===== src/rtl/riscv_pkg.sv =====
// Shared RISC-V definitions: opcode constants, fetch FSM state encoding and
// the default address width used by the fetch stage.
package riscv_pkg;

    localparam int XLEN = 32;

    localparam logic [6:0] OPC_RTYPE  = 7'b0110011;
    localparam logic [6:0] OPC_LOAD   = 7'b0000011;
    localparam logic [6:0] OPC_STORE  = 7'b0100011;
    localparam logic [6:0] OPC_BRANCH = 7'b1100011;

    typedef enum logic [1:0] {
        FS_IDLE  = 2'd0,
        FS_RUN   = 2'd1,
        FS_FLUSH = 2'd2
    } fetch_state_e;

endpackage


===== src/rtl/fetch_fifo.sv =====
// Small synchronous FIFO for fetched {pc, instr} entries. The head entry is
// read straight from the storage array so a word pushed on one edge is
// visible at the output right after it. clear wins over push and pop.
module fetch_fifo #(
    parameter int DEPTH = 2,
    parameter int WIDTH = 64
) (
    input  logic                       clk,
    input  logic                       reset,
    input  logic                       push,
    input  logic [WIDTH-1:0]           push_data,
    input  logic                       pop,
    input  logic                       clear,
    output logic [WIDTH-1:0]           head_data,
    output logic [$clog2(DEPTH+1)-1:0] count,
    output logic                       empty,
    output logic                       full
);

    localparam int PTR_W = (DEPTH > 1) ? $clog2(DEPTH) : 1;
    localparam int CNT_W = $clog2(DEPTH + 1);
    localparam logic [PTR_W-1:0] LAST_PTR = PTR_W'(DEPTH - 1);

    logic [WIDTH-1:0] mem_reg [DEPTH];
    logic [PTR_W-1:0] wr_ptr_reg, rd_ptr_reg;
    logic [CNT_W-1:0] count_reg;
    logic             do_push, do_pop;

    assign empty     = (count_reg == '0);
    assign full      = (count_reg == CNT_W'(DEPTH));
    assign count     = count_reg;
    assign head_data = mem_reg[rd_ptr_reg];
    assign do_pop    = pop && !empty;
    assign do_push   = push && (!full || do_pop);

    // Storage write; entries need no reset since count gates visibility.
    always_ff @(posedge clk) begin
        if (do_push && !clear) begin
            mem_reg[wr_ptr_reg] <= push_data;
        end
    end

    // Pointer and occupancy bookkeeping.
    always_ff @(posedge clk) begin
        if (reset || clear) begin
            wr_ptr_reg <= '0;
            rd_ptr_reg <= '0;
            count_reg  <= '0;
        end else begin
            if (do_push) begin
                wr_ptr_reg <= (wr_ptr_reg == LAST_PTR) ? '0 : wr_ptr_reg + PTR_W'(1);
            end
            if (do_pop) begin
                rd_ptr_reg <= (rd_ptr_reg == LAST_PTR) ? '0 : rd_ptr_reg + PTR_W'(1);
            end
            if (do_push && !do_pop) begin
                count_reg <= count_reg + CNT_W'(1);
            end else if (do_pop && !do_push) begin
                count_reg <= count_reg - CNT_W'(1);
            end
        end
    end

endmodule


===== src/rtl/instr_fetch_unit.sv =====
// Instruction fetch stage: owns the PC, issues credit-limited word requests to
// instruction memory, buffers in-order responses and hands {pc, instr, opcode}
// to decode. Redirects retarget the PC, flush the buffer and drop responses to
// requests already in flight.
// Optional build macro INSTR_FETCH_ALIGN_CHECK_EN: a misaligned redirect raises
// a sticky if_misaligned flag and halts fetch until an aligned redirect.
module instr_fetch_unit #(
    parameter int              XLEN       = riscv_pkg::XLEN,
    parameter logic [XLEN-1:0] RESET_PC   = '0,
    parameter int              FIFO_DEPTH = 2
) (
    input  logic            clk,
    input  logic            reset,
    output logic            imem_req_valid,
    input  logic            imem_req_ready,
    output logic [XLEN-1:0] imem_req_addr,
    input  logic            imem_rsp_valid,
    input  logic [31:0]     imem_rsp_data,
    input  logic            redirect_valid,
    input  logic [XLEN-1:0] redirect_pc,
    output logic            if_valid,
    input  logic            if_ready,
    output logic [31:0]     if_instr,
    output logic [XLEN-1:0] if_pc,
`ifdef INSTR_FETCH_ALIGN_CHECK_EN
    output logic            if_misaligned,
`endif
    output logic [6:0]      if_opcode
);

    import riscv_pkg::*;

    localparam int CNT_W   = $clog2(FIFO_DEPTH + 1);
    localparam int ENTRY_W = XLEN + 32;
    localparam logic [XLEN-1:0] ALIGN_MASK = ~XLEN'(3);
    localparam logic [XLEN-1:0] PC_STEP    = XLEN'(4);

    fetch_state_e     state_reg, state_next;
    logic [XLEN-1:0]  pc_reg, pc_next;
    logic [XLEN-1:0]  resp_pc_reg, resp_pc_next;   // address of the next response kept
    logic [CNT_W-1:0] outstanding_reg, outstanding_next;
    logic [CNT_W-1:0] drop_cnt_reg, drop_cnt_next;
    logic             hold_reg, hold_next;         // request shown but not yet accepted

    logic             halted;
    logic             redirect_take, accept, rsp_ok, keep_rsp, pop, credit_ok;
    logic [CNT_W:0]   credit_used;
    logic [XLEN-1:0]  redirect_target;
    logic [CNT_W-1:0] fifo_count;
    logic             fifo_empty, fifo_full;
    logic [ENTRY_W-1:0] fifo_head;

`ifdef INSTR_FETCH_ALIGN_CHECK_EN
    logic misaligned_reg, misaligned_next;
    assign halted        = misaligned_reg;
    assign if_misaligned = misaligned_reg;
`else
    assign halted = 1'b0;
`endif

    // A slot freed by this cycle's pop counts as a credit so that steady-state
    // fetch sustains one word per cycle; a shown request stays up until taken.
    assign redirect_take   = redirect_valid && (state_reg != FS_IDLE);
    assign redirect_target = redirect_pc & ALIGN_MASK;
    assign pop             = if_valid && if_ready;
    assign credit_used     = {1'b0, outstanding_reg} + {1'b0, fifo_count} - {{CNT_W{1'b0}}, pop};
    assign credit_ok       = credit_used < (CNT_W + 1)'(FIFO_DEPTH);
    assign imem_req_valid  = (state_reg == FS_RUN) && !halted && (credit_ok || hold_reg);
    assign imem_req_addr   = pc_reg;
    assign accept          = imem_req_valid && imem_req_ready;
    assign rsp_ok          = imem_rsp_valid && (outstanding_reg != '0);
    assign keep_rsp        = rsp_ok && (state_reg == FS_RUN) && !redirect_take && !halted
                             && (!fifo_full || pop);

    assign if_valid  = !fifo_empty;
    assign if_pc     = fifo_head[ENTRY_W-1:32];
    assign if_instr  = fifo_head[31:0];
    assign if_opcode = fifo_head[6:0];

    fetch_fifo #(
        .DEPTH (FIFO_DEPTH),
        .WIDTH (ENTRY_W)
    ) u_fifo (
        .clk       (clk),
        .reset     (reset),
        .push      (keep_rsp),
        .push_data ({resp_pc_reg, imem_rsp_data}),
        .pop       (pop),
        .clear     (redirect_take),
        .head_data (fifo_head),
        .count     (fifo_count),
        .empty     (fifo_empty),
        .full      (fifo_full)
    );

    // Next-state logic: PC advance, credit/drop counters and FSM, redirect last.
    always_comb begin
        state_next       = state_reg;
        pc_next          = pc_reg;
        resp_pc_next     = resp_pc_reg;
        drop_cnt_next    = drop_cnt_reg;
        hold_next        = imem_req_valid && !imem_req_ready && !redirect_take;
        outstanding_next = outstanding_reg + CNT_W'(accept) - CNT_W'(rsp_ok);
`ifdef INSTR_FETCH_ALIGN_CHECK_EN
        misaligned_next  = misaligned_reg;
`endif
        if (accept) begin
            pc_next = pc_reg + PC_STEP;
        end
        if (keep_rsp) begin
            resp_pc_next = resp_pc_reg + PC_STEP;
        end
        case (state_reg)
            FS_IDLE: state_next = FS_RUN;
            FS_RUN:  state_next = FS_RUN;
            FS_FLUSH: begin
                if (drop_cnt_reg == '0) begin
                    state_next = FS_RUN;
                end else if (rsp_ok) begin
                    drop_cnt_next = drop_cnt_reg - CNT_W'(1);
                    if (drop_cnt_reg == CNT_W'(1)) begin
                        state_next = FS_RUN;
                    end
                end
            end
            default: state_next = FS_IDLE;
        endcase
        // Everything still in flight after this cycle, including a request
        // accepted right now, belongs to the old path.
        if (redirect_take) begin
            pc_next       = redirect_target;
            resp_pc_next  = redirect_target;
            drop_cnt_next = outstanding_next;
            state_next    = (outstanding_next == '0) ? FS_RUN : FS_FLUSH;
`ifdef INSTR_FETCH_ALIGN_CHECK_EN
            misaligned_next = (redirect_pc[1:0] != 2'b00);
`endif
        end
    end

    // State register.
    always_ff @(posedge clk) begin
        if (reset) begin
            state_reg       <= FS_IDLE;
            pc_reg          <= RESET_PC;
            resp_pc_reg     <= RESET_PC;
            outstanding_reg <= '0;
            drop_cnt_reg    <= '0;
            hold_reg        <= 1'b0;
`ifdef INSTR_FETCH_ALIGN_CHECK_EN
            misaligned_reg  <= 1'b0;
`endif
        end else begin
            state_reg       <= state_next;
            pc_reg          <= pc_next;
            resp_pc_reg     <= resp_pc_next;
            outstanding_reg <= outstanding_next;
            drop_cnt_reg    <= drop_cnt_next;
            hold_reg        <= hold_next;
`ifdef INSTR_FETCH_ALIGN_CHECK_EN
            misaligned_reg  <= misaligned_next;
`endif
        end
    end

endmodule


===== config.mk =====
export PLATFORM = asap7
export DESIGN_NAME = instr_fetch_unit
export DESIGN_NICKNAME = d
export VERILOG_FILES = /design/src/rtl/riscv_pkg.sv /design/src/rtl/fetch_fifo.sv /design/src/rtl/instr_fetch_unit.sv
export SDC_FILE = /design/constraint.sdc
export NUM_CORES = 1
export LEC_CHECK = 0
export ABC_AREA = 1
export BUFFER_PORTS_ARGS = -buffer_cell BUFx2_ASAP7_75t_R
export CORE_ASPECT_RATIO = 0.8
export CORE_MARGIN = 1
export CORE_UTILIZATION = 41
export CORNER = BC
export DETAILED_ROUTE_END_ITERATION = 8
export GPL_TIMING_DRIVEN = 0
export PLACE_DENSITY_LB_ADDON = 0.08
export SYNTH_ARGS = -nofsm -noshare
export SYNTH_HDL_FRONTEND = slang
export SYNTH_SLANG_ARGS = --single-unit

===== constraint.sdc =====
# times in ps, capacitances in fF
create_clock -name clk -period 450 [get_ports clk]
set_input_delay 45 -clock clk [delete_from_list [all_inputs] [get_ports clk]]
set_output_delay 45 -clock clk [all_outputs]
set_load 1 [all_outputs]

# == Yosys cells after proc, flatten, opt, wreduce, memory -nomap -nowiden ==
# Memory sizes are Yosys's and may differ from the RTL's. A register that Yosys moved wholly into a read port is not among the register bits.
# Index checks and enable logic that the tools add are counted.
# totals
out_inout_bits,105
mem_count,1
mem_bits_rw,128
input_bits,70
regBits,75
elab_cells,93
# memory_table
name,depth,word_bits,rd,rd_ports_with_merged_regs,write_ports,line,text
u_fifo.mem_reg,2,64,1,1,1,fetch_fifo.sv:24,logic [WIDTH-1:0] mem_reg [DEPTH];
# classes
n_eq_ne,7
magnitude_cmp,1
reduce_logical,40
mux,22
addsub,11
# ops
operator,n
two-way mux 32 bit,4
"adder 32 x 3 -> 32 bit, second input constant",2
two-way mux 2 bit,11
logical AND 1 bit,15
nonzero test 2 bit,7
logical NOT 2 bit,4
"!= test 4 x 3 -> 1 bit, second input constant",2
logical NOT 1 bit,6
two-way mux 1 bit,6
"== test 2 x 1 -> 1 bit, second input constant",2
"== test 2 bit, second input constant",2
logical OR 1 bit,4
one-hot mux 2 bit (2 select lines),1
OR reduction 2 bit,2
"subtractor 2 x 1 -> 2 bit, second input constant",2
adder 2 x 2 -> 3 bit,1
"less-than comparator 3 x 2 -> 1 bit, second input constant",1
AND reduction 3 bit,1
subtractor 3 x 1 -> 3 bit,1
"adder 1 bit, second input constant",2
adder 2 x 1 -> 2 bit,1
"adder 2 x 1 -> 2 bit, second input constant",1
"!= test 2 x 1 -> 1 bit, second input constant",1
AND reduction 2 bit,1
subtractor 2 x 1 -> 2 bit,1

# == Longest topological paths before layout ==
# Gate-level depths: netlist of the first run.
# depth
depth_word,13
depth_mapped,12
mapped_depth_nobuf,11

# == Modules after synthesis ==
# Synthesis of the first run repeated with hierarchy kept, for this count alone.
# unflattened
cells_unflattened,1362
area_unflattened_um2,163.544
# modules_own_cells
module,n_inst,area_each_um2,cells_each
fetch_fifo,1,92.554,732
instr_fetch_unit,1,70.990,630

# == Worst setup path before layout of the first run ==
# No wires, ideal clock.
# synth_path
path_type,flip-flop to flip-flop
from,register resp_pc_reg[2]
to,register resp_pc_reg[24]
t_required_ps,434.6
arrival_time_ps,237.5
stages_incl_launch_ff,13
n_path_buf,1
setup_slack_ps,197.1
cell_sequence,DFFHQNx1 > NOR2x1 > AND2x2 > NAND2x1 > NOR2x1 > AND3x1 > BUFx3 > AND2x2 > NAND2x1 > NOR2x1 > XOR2x2 > NAND2x1 > AOI21x1
# synth_between
elab_chain_cells,3
# synth_lines
item,line,text
from (decl),instr_fetch_unit.sv:40,"logic [XLEN-1:0] resp_pc_reg, resp_pc_next;"
from (signal assigned),instr_fetch_unit.sv:156,resp_pc_reg <= resp_pc_next;
adder 32 x 3 -> 32 bit,instr_fetch_unit.sv:111,resp_pc_next = resp_pc_reg + PC_STEP;
two-way mux 32 bit,instr_fetch_unit.sv:110,if (keep_rsp) begin
two-way mux 32 bit,instr_fetch_unit.sv:130,if (redirect_take) begin
# Every way passes these cells. The select of a mux whose other input is x is not followed.
# A chain may end at the register's enable or synchronous reset.

# == Worst setup path after layout of the first run ==
# Same ends and word-level chain as after synthesis.

==> impl_metrics.tcl, run 1 <==
set metrics [dict create \
    floorplan.initialDensity_pct 41.3 \
    syn2layout_area_growth_pct 16.7 \
    place.detailed.hpwl_um 2880 \
    final_max_slew_viol_count 0 \
    numClockSinks 196 \
    syn_inst 1264 \
    postRouteAntennaNets 0 \
    wirelength_routed_um 3800 \
    avgRoutedWirePerCell_um 2.35 \
    hold_path_cell_cnt 3 \
    final_layout_size_suffix_gt1_share_pct 32.5 \
    yosysWarningCount 1 \
    worst-r2r-cell-count 12 \
    max_cap_violations 0 \
    finalSetupTns_ps 0 \
    endpoint_kind "flip-flop" \
    first_pass_grt_wire_length_um 5740 \
    clkTransAtPathRegs_ps 11 \
    irDropWorstVdd_v 0.00662 \
    cts_hold_repair.buffers 32 \
    overflow 0 \
    routed-via-count 11500 \
    hold_path.startpoint "redirect_pc[19]" \
    critical_path_arrival_ps 330 \
    wl_m3_um 1640 \
    cts.root.buffer_cell "BUFx8" \
    placeableCoreArea_um2 363 \
    cp-start-kind "flip-flop" \
    cts_buffers 17 \
    hold_path_end "imem_req_addr[19]" \
    setup_repair_after_global_routing_missed_its_margin "false" \
    pin_count 175 \
    regToRegStartpoint "resp_pc_reg[2]" \
    grt_usage_pct 10.3 \
    reported_leakage_power_uw 0.113 \
    num-fill-cells 2049 \
    cts_max_path_buffers 2 \
    holdCritPathClass "input port to flip-flop" \
    cp.required_ps 499 \
    multi_input_comb_area_um2 78.7 \
    finalNetCount 1555 \
    maximum_number_of_pins_on_one_net_before_global_route_repair 17 \
    tightest_slew_ps 60.4 \
    clock_skew_after_layout_ps 9.45 \
    dr.pass1.iters 4 \
    worst_r2r_endpoint "resp_pc_reg[24]" \
    die_y_um 19.1 \
    antennaDiodeCount 0 \
    syn-mean-instance-area_um2 0.119 \
    worst_path_largest_cell_delay_ps 50 \
    grt_pass1_vias 10500 \
    setup_viol 0 \
    critical_path_cell_by_cell "NOR2x1 -> AND2x2 -> NAND2x1 -> NOR2x1 -> AND3x1 -> BUFx3 -> AND2x2 -> NAND2x1 -> NOR2x1 -> XOR2x2 -> NAND2x1 -> AOI21x1" \
    drtIter0Drc 146 \
    syn-cell-area_um2 150 \
    rows 63 \
    max_fclk_mhz 3560 \
    die_width_um 23.4 \
    hold_viol_final 0 \
    timing_worst_setup_path_type "flip-flop to flip-flop" \
    m2_length_um 1780 \
    reg2reg_setup_slack_ps 169 \
    p_per_area_nw_per_um2 16400 \
    via_per_inst 7.12 \
    drt_drc_violations_left 0 \
    finalWeightedCongestion 0.556 \
    ys_seq_area_share_pct 38.1 \
    detailroute.wirelength.m4_um 261 \
    tritoncts "built" \
    critical-path-slowest-cell "DFFHQNx1" \
    seq_area_um2 57.2 \
    clk_latency_ps 64 \
    report.power.total_uw 2870 \
    timing.final.crit_period_ps 281 \
    dieArea_um2 447 \
    timing.slew.headroom_pct 81.1 \
    run_status "complete, no violations" \
    postCtsSetupRepairBufs 0 \
    place.port_buffers 167 \
    path_max_fanout 8 \
    post_cts.resized_instances 0 \
    synth_cell_types 36 \
    max_ffs_per_register 124 \
    postSynthRegisterBits 196 \
    fin_crit_sh_pct 62.4 \
    h-tree-depth 4 \
]
==> cells by family after synthesis <==
kind of cell	count (synthesis)	synth area share, %
and+or+nand+nor	383	23.2
buffers and inverters	252	9.38
DFF	196	38.1
xor gates and xnor gates	9	0.962
AOI/OAI and AO/OA	423	28.3
other	1	0.0292
==> synthesized netlist by cell type <==
| cell | number | share of area [%] |
|---|---|---|
| AOI221x1 | 8 | 1.1 |
| OAI21x1 | 26 | 2.0 |
| AO21x1 | 213 | 12 |
| AND5x1 | 3 | 0.23 |
| INVx2 | 5 | 0.19 |
| BUFx12f | 1 | 0.17 |
| OR3x1 | 2 | 0.12 |
| INVx1 | 158 | 4.6 |
| OA211x2 | 11 | 0.86 |
| OR4x1 | 6 | 0.41 |
| INVx5 | 1 | 0.068 |
| NAND2x1 | 124 | 7.2 |
| TIELOx1 | 1 | 0.029 |
| AND4x1 | 4 | 0.27 |
| XNOR2x2 | 1 | 0.11 |
| AND2x2 | 31 | 1.8 |
| BUFx6f | 1 | 0.097 |
| AOI21x1 | 53 | 4.1 |
| BUFx2 | 80 | 3.9 |
| NOR2x2 | 1 | 0.097 |
| AOI22x1 | 2 | 0.19 |
| AO32x1 | 2 | 0.16 |
| BUFx3 | 6 | 0.35 |
| AO22x1 | 1 | 0.087 |
| AND3x1 | 59 | 3.4 |
| XOR2x2 | 8 | 0.86 |
| NOR2x1 | 136 | 7.9 |
| NAND3x1 | 3 | 0.32 |
| OR2x2 | 1 | 0.058 |
| NOR3x1 | 4 | 0.43 |
| OA21x2 | 106 | 7.2 |
| OR5x1 | 4 | 0.31 |
| DFFHQNx1 | 196 | 38 |
| AOI211x1 | 1 | 0.12 |
| NAND2x2 | 4 | 0.39 |
| NAND3x2 | 1 | 0.19 |
==> where the power goes <==
group          leakage, µW  switching [µW]  internal [µW]  total [µW]
Combinational       0.0767             572            557        1130
Sequential          0.0296             103            969        1070
Clock              0.00651             262            407         669
Total                0.113             937           1930        2870
==> metal layers <==
metal / track usage, % / vias up / share of wire (%)
M4: 2.73 / 133 / 6.9
M5: 2.60 / 2 / 3.2
M1: - / 4552 / -
M3: 18.3 / 569 / 43
M7: 0 / - / 0
M2: 26.8 / 6286 / 47
M6: 0 / 0 / 0
==> per-stage QoR <==
stage	utilization [%]	cells	hold WS (ps)	worst slack [ps]	cell area [µm²]
5_1_grt	48.2	1621	2.56	159	175
4_1_cts	48.2	1621	0.499	167	175
3_3_place_gp	45.7	1560	44.7	175	166
3_5_place_dp	45.7	1560	44.5	175	166
6_report	48.2	1621	4.10	169	175
2_1_floorplan	-	1267	43.8	197	150
==> layout by cell type, fill, tap and decap left out, drive strengths merged <==
master / n
AND2: 31
AND3: 59
AND4: 4
AND5: 3
AO21: 213
AO22: 1
AO32: 2
AOI21: 53
AOI211: 1
AOI22: 2
AOI221: 8
BUF: 313
DFFHQN: 196
INV: 167
NAND2: 128
NAND3: 4
NOR2: 137
NOR3: 4
OA21: 106
OA211: 11
OAI21: 26
OR2: 1
OR3: 2
OR4: 6
OR5: 4
TIELO: 4
XNOR2: 1
XOR2: 8
==> critical path: cells and delay by family, from the launching register on <==
kind            cells  cell delay, ps
xor+xnor            1              29
compound gates      1               9
flops               1              50
simple gates        9             154
buf+inv             1              19
==> how the worst max path moves through the flow <==
| stage | slack (ps) | cells after the start | start | endpoint |
|---|---|---|---|---|
| after floorplan | 197 | 12 | resp_pc_reg[2] | resp_pc_reg[24] |
| after global placement | 175 | 12 | if_ready | u_fifo.mem_reg[0][60] |
| after detailed placement | 175 | 12 | if_ready | u_fifo.mem_reg[0][60] |
| after CTS | 167 | 6 | flip-flop | if_opcode[5] |
| after global routing | 159 | 6 | flip-flop | if_opcode[2] |
| final | 169 | 12 | resp_pc_reg[2] | resp_pc_reg[24] |
==> layout make-up <==
cell class                 instances  share of cell area [%]
tap                              126                    2.10
buffer                            88                    3.87
sequential                       196                    32.7
multi-input combinational        815                    45.0
tie                                4                   0.100
clock buffer                      26                    3.71
timing repair buffer             199                    8.29
inverter                         164                    4.17
clock inverter                     3                   0.125
No activity file was read; power rests on OpenSTA's default activity.
==> run 2, diff against run 1 <==
--- a/config.mk
+++ b/config.mk
@@ -5,7 +5,7 @@
 export SDC_FILE = /design/constraint.sdc
 export NUM_CORES = 1
 export LEC_CHECK = 0
-export ABC_AREA = 1
+export ABC_AREA = 0
 export BUFFER_PORTS_ARGS = -buffer_cell BUFx2_ASAP7_75t_R
 export CORE_ASPECT_RATIO = 0.8
 export CORE_MARGIN = 1
==> constraint.sdc (replaced) <==
# times in ps, capacitances in fF
create_clock -name clk -period 260 [get_ports clk]
set_input_delay 26 -clock clk [delete_from_list [all_inputs] [get_ports clk]]
set_output_delay 26 -clock clk [all_outputs]
set_load 1 [all_outputs]
==> impl_metrics.tcl, run 2 <==
set metrics [dict create \
    finalWeightedCongestion 0.572 \
    holdCritPathClass "input port to flip-flop" \
    cts.root.buffer_cell "BUFx4" \
    irDropWorstVdd_v 0.0101 \
    drt_drc_violations_left 0 \
    ys_async_sr_fraction_pct 0 \
    critical_path_cell_by_cell "OR4x1 -> OR3x1 -> BUFx6f -> OR3x2 -> BUFx6f -> OR5x1 -> AO21x1 -> AOI21x1" \
    pin_count 175 \
    power_frac_comb_pct 32.9 \
    regToRegStartpoint "resp_pc_reg[3]" \
    timing_worst_setup_path_type "flip-flop to flip-flop" \
    hold_viol_final 0 \
    h-tree-depth 4 \
    setup_repair_after_global_routing_missed_its_margin "false" \
    worst_path_largest_cell_delay_ps 50 \
    power.internal_uw 2950 \
    clock_skew_after_layout_ps 5.10 \
    syn-mean-instance-area_um2 0.124 \
    drtIter0Drc 213 \
    netSwitchingFraction_pct 27.7 \
    layout_commonest_cell "BUFx2" \
    reg2reg_setup_slack_ps 7 \
    yosysWarningCount 1 \
    die_width_um 23.0 \
    grt_usage_pct 10.4 \
    seq_area_um2 57.2 \
    place.port_buffers 167 \
    synth_cell_types 35 \
    final_max_slew_viol_count 0 \
    hold_path.startpoint "redirect_pc[6]" \
    max_fclk_mhz 3950 \
    run_status "complete, no violations" \
    postRouteAntennaNets 0 \
    cp.required_ps 313 \
    tritoncts "built" \
    clk_latency_ps 66 \
    avgRoutedWirePerCell_um 2.24 \
    timing.critical_path.max_delay_family "simple AND/OR/NAND/NOR gates" \
    cp-start-kind "flip-flop" \
    hold_path_end "imem_req_addr[6]" \
    dieArea_um2 432 \
    cell_with_the_most_instances_on_the_worst_path "BUFx6f" \
    final_cell_area_um2 180 \
    postSynthRegisterBits 196 \
    layout.cells.most_common_list "BUFx2 (429), DFFHQNx1 (194), OA21x2 (135)" \
    via_per_inst 6.91 \
    most_numerous_cell_types_in_the_synthesized_netlist "DFFHQNx1 (196), OA21x2 (135), INVx1 (125)" \
    place.detailed.hpwl_um 2750 \
    syn_inst 1169 \
    dp_slack_ps -2.15 \
    numClockSinks 196 \
    final_layout_size_suffix_gt1_share_pct 49.0 \
    reported_leakage_power_uw 0.120 \
    hold_path_cell_cnt 4 \
    first_pass_grt_wire_length_um 5610 \
    crit_buf_inv 2 \
    dr.pass1.iters 4 \
    synth_ff_type "DFFHQNx1" \
    fin_crit_sh_pct 97.5 \
    placed_cell_area_um2 160 \
    endpoint_kind "flip-flop" \
    setup_viol 0 \
    cts_buffers 17 \
    synth.largest_area_cell "DFFHQNx1" \
    overflow 0 \
    path_max_fanout 10 \
    post-route-worst-setup-slack_ps 6.52 \
    syn-cell-area_um2 145 \
    clkTransAtPathRegs_ps 14 \
    worst-r2r-cell-count 8 \
    tightest_slew_ps 57.2 \
    clkPwrFrac_pct 24.3 \
    seqPwrFrac_pct 42.9 \
    timing.slew.headroom_pct 82.1 \
    cts_max_path_buffers 2 \
    max_ffs_per_register 124 \
    wirelength_routed_um 3750 \
    multi_input_comb_area_um2 75.5 \
    grt_pass1_vias 10500 \
    worst_r2r_endpoint "resp_pc_reg[21]" \
    ys_seq_area_share_pct 39.5 \
    maximum_number_of_pins_on_one_net_before_global_route_repair 17 \
    rows 61 \
    critical_path_arrival_ps 306 \
    yosys-top-cells-area "DFFHQNx1 (40%), OA21x2 (9.5%), NAND2x1 (7.2%), AO21x1 (6.5%), AND2x2 (4.9%)" \
    critical-path-slowest-cell "DFFHQNx1" \
    yosys.area.top_type_share_pct 39.5 \
    finalNetCount 1614 \
    yosys.cell_count.top_type "DFFHQNx1" \
    max_cap_violations 0 \
    syn2layout_area_growth_pct 24.6 \
    netSwitchingPower_uw 1130 \
    p_per_area_nw_per_um2 22700 \
    die_y_um 18.8 \
    routed-via-count 11600 \
    floorplan.initialDensity_pct 41.9 \
    antennaDiodeCount 0 \
    placeableCoreArea_um2 345 \
    timing.final.crit_period_ps 253 \
    num-fill-cells 1905 \
]
[run 2: cell types whose count changed after synthesis, moves of 8 or more]
cell,change
OR3x1,+44
AND3x1,-22
OR4x1,+19
XNOR2x2,+19
NOR2x1,-85
AOI21x1,-20
OA21x2,+29
AND2x2,+50
OAI21x1,-16
OR5x1,+8
INVx1,-33
AO21x1,-105
OR2x2,+21
[run 2: layout make-up]
class                   count  area share, %
well taps                 122           1.98
tie cells                   4         0.0971
repair buffers            353           14.3
plain buffers              88           3.73
multi-input cells         759           41.9
clock buffers              23           2.70
clock inverters             8          0.518
inverters                 125           3.04
flip-flops and latches    196           31.7
[run 2: metal layers]
layer | up-vias | wire (µm) | part of all wire (%) | global-route usage (%)
M4 | 135 | 293 | 7.8 | 2.80
M6 | 0 | 0 | 0 | 0
M3 | 618 | 1660 | 44 | 19.5
M1 | 4626 | - | - | -
M7 | - | 0 | 0 | 0
M2 | 6221 | 1680 | 45 | 26.6
M5 | 0 | 117 | 3.1 | 2.23
[run 2: power by group through the flow]
stage	registers [µW]	logic, µW	clock network [µW]
2_1_floorplan	1780	902	0
5_1_grt	1760	1410	1040
4_1_cts	1750	1350	1000
3_3_place_gp	1790	1260	0
6_report	1750	1340	990
3_5_place_dp	1790	1260	0
[run 2: worst reg2reg max path, stage by stage, from the launching register on]
cell and delay [ps]:
DFFHQNx1 50, OR4x1 39, OR3x1 26, BUFx6f 17, OR3x2 32, BUFx6f 19
OR5x1 35, AO21x1 17, AOI21x1 8
[run 2: repair_timing]
action,4_1_cts,5_1_grt
setup endpoints to repair,6,50
endpoints found under the hold margin,122,9
setup buffers,0,3
hold buffers,176,7
gates resized for setup,1,12
[run 2: kinds of logic after synthesis]
kind of cell	synth area share [%]
AOI/OAI and AO/OA	23.3
xor gates and xnor gates	2.88
buffers and inverters	8.36
DFF	39.5
other	0.0303
and+or+nand+nor	25.9
[run 2: worst max path at each step]
stage                     cells after the start               start               endpoint  slack (ps)
after floorplan                               8      resp_pc_reg[4]        resp_pc_reg[21]          19
after CTS                                     7        state_reg[0]  u_fifo.mem_reg[1][47]           1
after global routing                          9  outstanding_reg[0]   u_fifo.mem_reg[1][8]         0.1
after global placement                        7        state_reg[0]  u_fifo.mem_reg[1][47]          -3
after detailed placement                      7        state_reg[0]  u_fifo.mem_reg[1][47]          -2
final                                         8      resp_pc_reg[3]        resp_pc_reg[21]           7
[run 2: per-stage QoR]
stage | total power [µW] | hold WS (ps) | setup TNS, ps | util, % | instances
after floorplan | 2680 | 29.6 | 0 | - | 1172
after global placement | 3050 | 37.4 | -32.5 | 46.5 | 1461
after detailed placement | 3050 | 37.6 | -18.3 | 46.5 | 1461
after CTS | 4100 | 0.195 | 0 | 51.9 | 1668
after global routing | 4210 | 0.544 | 0 | 52.2 | 1678
final | 4080 | 3.87 | 0 | 52.2 | 1678
==> run 3, diff against run 2 <==
--- a/config.mk
+++ b/config.mk
@@ -11,6 +11,7 @@
 export CORE_MARGIN = 1
 export CORE_UTILIZATION = 41
 export CORNER = BC
+export CTS_BUF_LIST = BUFx8_ASAP7_75t_R BUFx16f_ASAP7_75t_R
 export DETAILED_ROUTE_END_ITERATION = 8
 export GPL_TIMING_DRIVEN = 0
 export PLACE_DENSITY_LB_ADDON = 0.08
==> impl_metrics.tcl, run 3 (synthesized netlist as in run 2, its figures left out) <==
set metrics [dict create \
    cts.root.buffer_cell "BUFx8" \
    drtIter0Drc 193 \
    critical_path_cell_by_cell "OR4x2 -> OR4x1 -> BUFx2 -> OR4x2 -> OR3x1 -> AO21x1 -> AOI21x1" \
    overflow 0 \
    timing.final.crit_period_ps 254 \
    final_layout_size_suffix_gt1_share_pct 46.5 \
    timing.slew.headroom_pct 81.6 \
    path_max_fanout 10 \
    cell_with_the_most_instances_on_the_worst_path "OR4x2" \
    endpoint_kind "flip-flop" \
    finalWeightedCongestion 0.572 \
    tightest_slew_ps 59.0 \
    crit_end "imem_req_addr[30]" \
    fin_crit_sh_pct 97.9 \
    worst_path_largest_cell_delay_ps 44 \
    final_max_slew_viol_count 0 \
    floorplan.initialDensity_pct 41.9 \
    hold_viol_final 0 \
    reported_leakage_power_uw 0.118 \
    dieArea_um2 432 \
    finalNetCount 1542 \
    routed-via-count 11200 \
    p_per_area_nw_per_um2 24000 \
    critical_path_arrival_ps 303 \
    crit_buf_inv 1 \
    layout.cells.non_filler 1606 \
    die_width_um 23.0 \
    clk_latency_ps 62 \
    via_per_inst 6.97 \
    place.detailed.hpwl_um 2750 \
    regToRegStartpoint "imem_req_addr[3]" \
    critical-path-slowest-cell "DFFHQNx1" \
    layout_commonest_cell "BUFx2" \
    wirelength_routed_um 3680 \
    avgRoutedWirePerCell_um 2.29 \
    max_ffs_per_register 124 \
    worst-r2r-cell-count 7 \
    grt_usage_pct 10.2 \
    die_y_um 18.8 \
    hold_path.startpoint "redirect_pc[8]" \
    clock_skew_after_layout_ps 6.44 \
    clkTransAtPathRegs_ps 12 \
    cts_buffers 17 \
    layout.cells.most_common_list "BUFx2 (355), DFFHQNx1 (193), OA21x2 (135)" \
    irDropWorstVdd_v 0.0112 \
    dpl.cell_count 1461 \
    place.port_buffers 167 \
    setup.worst_path.start "imem_req_addr[3]" \
    setup_viol 0 \
    cts_max_path_buffers 2 \
    worst_r2r_endpoint "imem_req_addr[30]" \
    cp.required_ps 308 \
    antennaDiodeCount 0 \
    cp-start-kind "flip-flop" \
    pin_count 175 \
    postRouteAntennaNets 0 \
    numClockSinks 196 \
    first_pass_grt_wire_length_um 5500 \
    placeableCoreArea_um2 345 \
    drt_drc_violations_left 0 \
    tritoncts "built" \
    run_status "complete, no violations" \
    report.power.total_uw 4220 \
    max_fclk_mhz 3930 \
    reg2reg_setup_slack_ps 6 \
    grt_pass1_vias 10200 \
    maximum_number_of_pins_on_one_net_before_global_route_repair 17 \
    hold_path_cell_cnt 4 \
    holdCritPathClass "input port to flip-flop" \
    syn2layout_area_growth_pct 21.8 \
    rows 61 \
    h-tree-depth 4 \
    dr.pass1.iters 4 \
    timing_worst_setup_path_type "flip-flop to flip-flop" \
    stages_on_the_worst_setup_path 7 \
    max_cap_violations 0 \
    timing.critical_path.max_delay_family "simple AND/OR/NAND/NOR gates" \
]
[run 3: layout make-up]
| type | instances | area [µm²] |
|---|---|---|
| repair buffers | 282 | 20.6 |
| clock inverters | 12 | 1.14 |
| fillers | 1898 | 169 |
| flip-flops and latches | 196 | 57.2 |
| well taps | 122 | 3.56 |
| plain buffers | 87 | 6.60 |
| inverters | 125 | 5.47 |
| tie cells | 4 | 0.175 |
| clock buffers | 19 | 5.95 |
| multi-input cells | 759 | 75.5 |
[run 3: what timing repair did]
| action | in CTS | in global routing |
|---|---|---|
| endpoints found under the hold margin | 113 | 3 |
| hold buffers | 109 | 2 |
| gates resized for setup | 0 | 12 |
| setup endpoints to repair | 6 | 36 |
| setup buffers | 0 | 4 |
[run 3: stage by stage]
stage / util (%) / setup TNS [ps] / setup slack [ps] / hold WS (ps) / area [µm²]
finish: 51.0 / 0 / 5.56 / 2.70 / 176
global route: 51.0 / -0.502 / -0.502 / 0.865 / 176
CTS: 50.8 / 0 / 0.0348 / 0.0388 / 175
detailed placement: 46.5 / -18.3 / -2.15 / 37.6 / 160
global placement: 46.5 / -32.5 / -2.81 / 37.4 / 160
floorplan: - / 0 / 18.9 / 29.6 / 145
[run 3: routing by layer]
metal	wire length, µm	vias to the layer above	share of wire (%)	GRT usage (%)
M6	0	0	0	0
M2	1680	6001	46	26.2
M1	-	4482	-	-
M3	1610	593	44	18.9
M4	281	125	7.6	2.89
M5	106	0	2.9	2.17
M7	0	-	0	0
[run 3: how the worst min path moves through the flow]
| stage | end | slack (ps) |
|---|---|---|
| 4_1_cts | u_fifo.mem_reg[1][7] | 0.04 |
| 3_3_place_gp | u_fifo.mem_reg[0][42] | 37 |
| 2_1_floorplan | u_fifo.mem_reg[1][0] | 30 |
| 6_report | imem_req_addr[8] | 3 |
| 3_5_place_dp | u_fifo.mem_reg[0][43] | 38 |
| 5_1_grt | u_fifo.mem_reg[0][6] | 0.9 |
[run 3: power breakdown]
part / leakage, µW / internal (µW) / total (µW) / switching [µW]
combinational: 0.0802 / 814 / 1300 / 481
sequential: 0.0313 / 1560 / 1750 / 195
clock: 0.00666 / 680 / 1170 / 491
total: 0.118 / 3050 / 4220 / 1170
[run 3: worst min-delay path, cell delays in order]
cell and delay [ps]:
BUFx2 10, BUFx2 14, AND3x1 11, AO21x1 12
